## config.mk

```make
export PLATFORM = asap7
export DESIGN_NAME = apb_master_arbiter
export DESIGN_NICKNAME = d
export VERILOG_FILES = /design/src/rtl/apb_master_arbiter.sv
export SDC_FILE = /design/constraint.sdc
export NUM_CORES = 1
export LEC_CHECK = 0
export ABC_AREA = 1
export BUFFER_PORTS_ARGS = -buffer_cell BUFx2_ASAP7_75t_R
export CORE_UTILIZATION = 52
export CORNER = WC
export CTS_CLUSTER_DIAMETER = 10
export DETAILED_ROUTE_END_ITERATION = 8
export GPL_ROUTABILITY_DRIVEN = 0
export PLACE_DENSITY = 0.82
export SETUP_SLACK_MARGIN = 15.0
export SYNTH_ARGS = -nofsm -noshare
export SYNTH_HDL_FRONTEND = slang
export SYNTH_SLANG_ARGS = --single-unit
export TNS_END_PERCENT = 1
```

## constraint.sdc

```tcl
# times in ps, capacitances in fF
create_clock -name PCLK -period 385 [get_ports PCLK]
set_clock_uncertainty 10 [all_clocks]
set_input_delay 38.5 -clock PCLK [delete_from_list [all_inputs] [get_ports PCLK]]
set_output_delay 38.5 -clock PCLK [all_outputs]
set_load 2 [all_outputs]
```

## src/rtl/apb_master_arbiter.sv

```systemverilog
// Round-robin APB master: shares one APB bus between NUM_REQ requesters,
// sequences IDLE -> SETUP -> ACCESS and aborts transfers stuck in wait states.
module apb_master_arbiter #(
  parameter int NUM_REQ        = 2,
  parameter int DATA_WIDTH     = 8,
  parameter int ADDR_WIDTH     = 4,
  parameter int TIMEOUT_CYCLES = 16
) (
  input  logic                          PCLK,
  input  logic                          PRESET,
  input  logic [NUM_REQ-1:0]            req_valid,
  input  logic [NUM_REQ-1:0]            req_write,
  input  logic [NUM_REQ*ADDR_WIDTH-1:0] req_addr,
  input  logic [NUM_REQ*DATA_WIDTH-1:0] req_wdata,
  output logic [NUM_REQ-1:0]            req_ready,
  output logic [NUM_REQ-1:0]            rsp_valid,
  output logic [DATA_WIDTH-1:0]         rsp_rdata,
  output logic                          rsp_err,
  output logic                          PSELx,
  output logic                          PENABLE,
  output logic                          PWRITE,
  output logic [ADDR_WIDTH-1:0]         PADDR,
  output logic [DATA_WIDTH-1:0]         PWDATA,
  input  logic [DATA_WIDTH-1:0]         PRDATA,
  input  logic                          PREADY
);

  localparam int IW = $clog2(NUM_REQ);
  localparam int WW = (TIMEOUT_CYCLES > 1) ? $clog2(TIMEOUT_CYCLES) : 1;

  localparam logic [1:0] ST_IDLE   = 2'd0;
  localparam logic [1:0] ST_SETUP  = 2'd1;
  localparam logic [1:0] ST_ACCESS = 2'd2;

  localparam logic [IW-1:0] LAST_RST = IW'(NUM_REQ - 1);
  localparam logic [WW-1:0] WDOG_MAX = WW'(TIMEOUT_CYCLES - 1);

  logic [1:0]            state_q,     state_d;
  logic [IW-1:0]         last_q,      last_d;
  logic [IW-1:0]         owner_q,     owner_d;
  logic [WW-1:0]         wdog_q,      wdog_d;
  logic                  pwrite_q,    pwrite_d;
  logic [ADDR_WIDTH-1:0] paddr_q,     paddr_d;
  logic [DATA_WIDTH-1:0] pwdata_q,    pwdata_d;
  logic [NUM_REQ-1:0]    rsp_valid_q, rsp_valid_d;
  logic [DATA_WIDTH-1:0] rsp_rdata_q, rsp_rdata_d;
  logic                  rsp_err_q,   rsp_err_d;

  logic                  grant_found;
  logic [IW-1:0]         grant_idx;
  logic [IW-1:0]         cand;

  // Round-robin search starting one past the last winner.
  always_comb begin
    // NOTE: every variable written here gets a default first, so no path can infer a latch.
    grant_found = 1'b0;
    grant_idx   = '0;
    cand        = '0;
    for (int k = 1; k <= NUM_REQ; k++) begin
      cand = IW'((int'(last_q) + k) % NUM_REQ);
      if (!grant_found && req_valid[cand]) begin
        grant_found = 1'b1;
        grant_idx   = cand;
      end
    end
  end

  always_comb begin
    state_d     = state_q;
    last_d      = last_q;
    owner_d     = owner_q;
    wdog_d      = wdog_q;
    pwrite_d    = pwrite_q;
    paddr_d     = paddr_q;
    pwdata_d    = pwdata_q;
    rsp_valid_d = '0;
    rsp_rdata_d = '0;
    rsp_err_d   = 1'b0;
    req_ready   = '0;

    case (state_q)
      ST_IDLE: begin
        // req_ready is a same-cycle acknowledge; the request is captured on this edge.
        if (grant_found && !PRESET) begin
          req_ready[grant_idx] = 1'b1;
          pwrite_d = req_write[grant_idx];
          paddr_d  = req_addr[int'(grant_idx)*ADDR_WIDTH +: ADDR_WIDTH];
          pwdata_d = req_wdata[int'(grant_idx)*DATA_WIDTH +: DATA_WIDTH];
          last_d   = grant_idx;
          owner_d  = grant_idx;
          wdog_d   = '0;
          state_d  = ST_SETUP;
        end
      end
      ST_SETUP: state_d = ST_ACCESS;
      ST_ACCESS: begin
        if (PREADY) begin
          rsp_valid_d[owner_q] = 1'b1;
          rsp_rdata_d = pwrite_q ? '0 : PRDATA;
          state_d     = ST_IDLE;
        end else if (wdog_q == WDOG_MAX) begin
          rsp_valid_d[owner_q] = 1'b1;
          rsp_err_d   = 1'b1;
          state_d     = ST_IDLE;
        end else begin
          wdog_d = wdog_q + WW'(1);
        end
      end
      default: state_d = ST_IDLE;
    endcase
  end

  always_ff @(posedge PCLK) begin
    // NOTE: state flops use non-blocking assignments so every flop samples pre-edge values.
    if (PRESET) begin
      state_q     <= ST_IDLE;
      last_q      <= LAST_RST;
      owner_q     <= '0;
      wdog_q      <= '0;
      pwrite_q    <= 1'b0;
      paddr_q     <= '0;
      pwdata_q    <= '0;
      rsp_valid_q <= '0;
      rsp_rdata_q <= '0;
      rsp_err_q   <= 1'b0;
    end else begin
      state_q     <= state_d;
      last_q      <= last_d;
      owner_q     <= owner_d;
      wdog_q      <= wdog_d;
      pwrite_q    <= pwrite_d;
      paddr_q     <= paddr_d;
      pwdata_q    <= pwdata_d;
      rsp_valid_q <= rsp_valid_d;
      rsp_rdata_q <= rsp_rdata_d;
      rsp_err_q   <= rsp_err_d;
    end
  end

  assign PSELx     = (state_q == ST_SETUP) || (state_q == ST_ACCESS);
  assign PENABLE   = (state_q == ST_ACCESS);
  assign PWRITE    = pwrite_q;
  assign PADDR     = paddr_q;
  assign PWDATA    = pwdata_q;
  assign rsp_valid = rsp_valid_q;
  assign rsp_rdata = rsp_rdata_q;
  assign rsp_err   = rsp_err_q;

endmodule

```

# Word level (Yosys, flattened, before mapping)
# Index checks and enable logic that the tools add are counted.
# totals
reg_bits	32
latch_bits	0
ramBits	0
mem_bits_ro	0
inputBits	39
elab_cells	72
mem_count	0
# classes
add_sub_neg	3
mul	0
div	0
order_cmp	6
n_eq_ne	7
n_shift	2
mux	27
bitwise_logic	2
n_reduce_logical	15
# ops
cell	n
$shiftx A16 B5 Y8	1
$mux W2	7
$mux W1	13
$mux W4	3
$lt A1 B2 Y1 const B	4
$pmux W4 S2	1
$shiftx A8 B4 Y4	1
$ne A2 B2 Y1 const B	3
$pmux W2 S3	1
$add A4 B1 Y4 const B	1
$eq A4 B4 Y1 const B	1
$logic_and A1 B1 Y1	4
$reduce_and A2 Y1	2
$reduce_and A4 Y1	1
$reduce_or A4 Y1	1
$ne A3 B1 Y1 const B	1
$reduce_or A3 Y1	1
$add A1 B1 Y1 const B	2
$demux W1 S1	2
$eq A2 B1 Y1 const B	1
$eq A2 B2 Y1 const B	1
$ge A1 B1 Y1 const B	2
$logic_not A1 Y1	2
$logic_not A2 Y1	1
4 further kinds	5

# Depth between registers and ports, before layout
# logic_depth
ltp_word	13
mapped_depth	7
ltp_nobuf	7

# Worst setup path before layout
# Ideal clock, no wire load.
# synth_path
path_kind	register to register
start	register state_q[1]
end	register rsp_rdata_q[0], in the netlist rsp_rdata[0]
arrival_time_ps	295.4
required_ps	345.0
slack_ps	49.6
path_stages_with_launch	6
synth_period_minus_slack_ps	335.4
path_cell_list	DFFHQNx1 -> INVx1 -> NAND3x1 -> INVx1 -> BUFx3 -> AND4x2
# synth_between
elab_chain_len	3
# synth_rtl
element	line_no	source
start, declared	38	logic [1:0] state_q, state_d;
start signal, assigned	127	state_q <= state_d;
$eq A2 B2 Y1	81	case (state_q)
$not A1 Y1 (no line)	-	
$reduce_or A4 Y1 (no line)	-	
end signal, assigned	135	rsp_rdata_q <= rsp_rdata_d;
end, declared	46	logic [DATA_WIDTH-1:0] rsp_rdata_q, rsp_rdata_d;
# Every way passes these cells.
# A chain may end at the register's enable or synchronous reset.

# Final worst setup path
# layout_path
start	register state_q[1]
end	output port req_ready[0]
# layout_between
elab_chain_len	2
# layout_rtl
element	line_no	source
$logic_not A2 Y1	81	
$mux W2	81	
end, declared	15	output logic [NUM_REQ-1:0] req_ready,
# Every way passes these cells.

==> results.toml <==
[run_status]
run_status = "finished clean"

[floorplanning]
fp.coreArea_um2 = 49.7
std_cell_rows = 26
dieArea_um2 = 82.9
start_util = 0.528
die-height_um = 9.10
floorplan.die.width_um = 9.10
ioPinCount = 67

[clock_network]
cts_buffer_depth = 2
cts_sink_cnt = 32
root_buffer = "BUFx2_ASAP7_75t_R"
cts.reportedPaths.clkPinSlew_ps = 53
cts_tree = "built"
cts_htree_levels = 2
clock_network_latency_to_the_later_pin_of_the_worst_skew_pair_ps = 77
tritoncts.num_buffers = 5

[layout]
syn_to_final_growth_pct = 35.2
postLayoutCoreUtil = 0.714
nNetsFinal = 366
drive_gt1_frac = 0.445
stdcell_count = 380
num_antenna_cells = 0

[drt]
dr.first_iter.drc_count = 12
post_drt_via_cell_ratio = 5.30
route.vias.total = 2013
route.detailed.wl_per_inst_um = 1.29
antenna_left = 0
routed_wl_um = 492
drt_drc_violations_left = 0
drt_first_pass_iters = 2

[critical_path]
crit_fanout = 4
crit_path_start_kind = "register"
r2r-start = "state_q[1]"
worst_r2r_endpoint = "PWDATA[7]"
arrival_time_at_the_worst_endpoint_ps = 333
timing.reg2reg.setup_slack_ps = 29
worstSetupPathType = "reg -> out"
reg2regPathDepth = 7
critical_path.endpoint_type = "output pin"
worst-endpoint-required_ps = 337

[timing]
finalSetupViolCount = 0
slew-limit-headroom = 0.624
rsz0062_at_grt = "yes"
period_needed_ps = 381
finalHoldViolCount = 0
share_of_the_clock_period_used_by_the_worst_path_after_layout = 0.990
final_critical_path_setup_slack_ps = 3.89
worstMarginPinSlew_ps = 120
finalMaxSlewViolations = 0
holdWs_ps = 0.228
maxClockFrequency_ghz = 2.62

[logic_synthesis]
synth_sequential_area_ratio = 0.356
netlist-cell-type-count = 25
yosys_register_bits = 32
syn_nets = 261
total_of_warnings_raised_by_yosys = 1
netlist_area_um2 = 26.2
synth_cells = 222
post_synth.cell_area_avg_um2 = 0.118

[power]
power_density_nw_per_um2 = 5660
clock_share_of_power = 0.339
internal_pwr_total_w = 0.000143
switching_share = 0.285
power_frac_seq = 0.417
p_sw_w = 0.0000572
comb_power_share = 0.244
irDropWorstVdd_mv = 2.68
leakagePower_nw = 438

[global_routing]
first_global_vias = 1989
grt_max_degree = 15
grt_pass1_wl_um = 803
grtUsageTotal = 0.0778
globalRoute.totalOverflow = 0

[run]
max_cap_viol_count = 0

[place]
detailedPlacementHpwl_um = 357
port_buffers = 66
placed_cells_incl_taps = 334
dp_worst_setup_slack_ps = 17.4

[min_path]
worstHoldStart = "req_wdata[1]"
timing.hold.worst.class = "in -> reg"
min_delay_worst_endpoint = "PWDATA[1]"
worst_hold_path.num_cells = 5
## logic make-up after synthesis
group,count (synthesis),synth area share
AO/OA/AOI/OAI,53,0.232
buffers and inverters,76,0.170
flip-flops,32,0.356
AND/OR/NAND/NOR,61,0.242
## critical path, cell delays in order, from the launching register on
cell,delay (ps)
DFFHQNx1_ASAP7_75t_R,90
BUFx3_ASAP7_75t_R,37
NAND2x2_ASAP7_75t_R,25
NOR3x2_ASAP7_75t_R,31
NAND2x1_ASAP7_75t_R,28
INVx1_ASAP7_75t_R,15
BUFx3_ASAP7_75t_R,30
## cell usage in the layout (no fill, tap or decap), types with 2 or more instances in the layout
cell	netlist	routed
AOI21x1_ASAP7_75t_R	32	32
INVx3_ASAP7_75t_R	2	3
NAND2x1_ASAP7_75t_R	17	17
DFFHQNx1_ASAP7_75t_R	32	32
INVx1_ASAP7_75t_R	59	56
NAND3x1_ASAP7_75t_R	2	2
NOR2x1_ASAP7_75t_R	21	21
AND3x1_ASAP7_75t_R	3	3
INVx2_ASAP7_75t_R	2	5
OAI21x1_ASAP7_75t_R	16	16
OA21x2_ASAP7_75t_R	3	3
NAND2x2_ASAP7_75t_R	4	4
BUFx2_ASAP7_75t_R	5	110
NOR3x1_ASAP7_75t_R	2	2
AND4x2_ASAP7_75t_R	8	8
BUFx3_ASAP7_75t_R	2	5
## worst max path at each step
stage	start	cells past startpoint	to
CTS	state_q[1]	6	req_ready[0]
floorplan	state_q[1]	5	rsp_rdata[0]
detailed placement	state_q[1]	4	rsp_rdata[1]
finish	state_q[1]	6	req_ready[0]
global placement	state_q[1]	4	rsp_rdata[1]
global route	state_q[1]	6	req_ready[0]
## power by group through the flow
stage	Clock (W)	Combinational, W	Sequential, W
2_1_floorplan	0	0.0000354	0.0000871
3_3_place_gp	0	0.0000427	0.0000875
3_5_place_dp	0	0.0000432	0.0000875
4_1_cts	0.0000685	0.0000487	0.0000837
5_1_grt	0.0000704	0.0000514	0.0000838
6_report	0.0000680	0.0000489	0.0000837
## sequential cells by signal, summed over array words and instances, names as in the netlist
register   count
PWDATA         8
PADDR          4
PWRITE         1
state_q        2
rsp_err        1
rsp_valid      2
owner_q        1
wdog_q         4
last_q         1
rsp_rdata      8
## metal layers
metal	vias to the layer above	global-route usage	part of all wire	wire [um]
M6	0	0	0	0
M4	30	0.0447	0.12	58
M2	1006	0.151	0.35	173
M3	102	0.155	0.48	236
M1	875	-	-	-
M7	-	0	0	0
M5	0	0.0295	0.045	22
## through the flow
step	instance area [um^2]	setup TNS [ps]	total power (W)
floorplan	26.2	0	0.000122
finish	35.5	0	0.000201
global route	35.5	-23.6	0.000206
detailed placement	31.5	0	0.000131
CTS	35.2	0	0.000201
global placement	31.5	0	0.000130
## cell usage after synthesis (all sizes together)
| library cell | instances | area share |
|---|---|---|
| OAI21 | 16 | 0.071 |
| BUF | 13 | 0.062 |
| AND3 | 3 | 0.010 |
| NAND3 | 2 | 0.012 |
| DFFHQN | 32 | 0.36 |
| NOR2 | 22 | 0.076 |
| OR2 | 1 | 0.0033 |
| NAND2 | 21 | 0.079 |
| NOR3 | 3 | 0.023 |
| AND2 | 1 | 0.0033 |
| INV | 63 | 0.11 |
| AND4 | 8 | 0.036 |
| OA21 | 3 | 0.012 |
| AOI21 | 32 | 0.14 |
| AO21 | 2 | 0.0072 |
## cell type report
cell class	instances	area, um^2
clock buffer	7	1.01
clock inverter	1	0.0729
fill	268	14.2
inverter	63	2.89
multi-input combinational	114	12.5
sequential	32	9.33
tap	52	1.52
timing repair buffer	111	8.21
## what timing repair did
item                                    CTS  global route
pin swaps                                 2             0
setup buffers                             9             0
gates resized for setup                   3             1
hold buffers                             26             3
endpoints found under the hold margin    11             3
endpoints found under the setup margin   20            11
No activity file was read; power rests on OpenSTA's default activity.
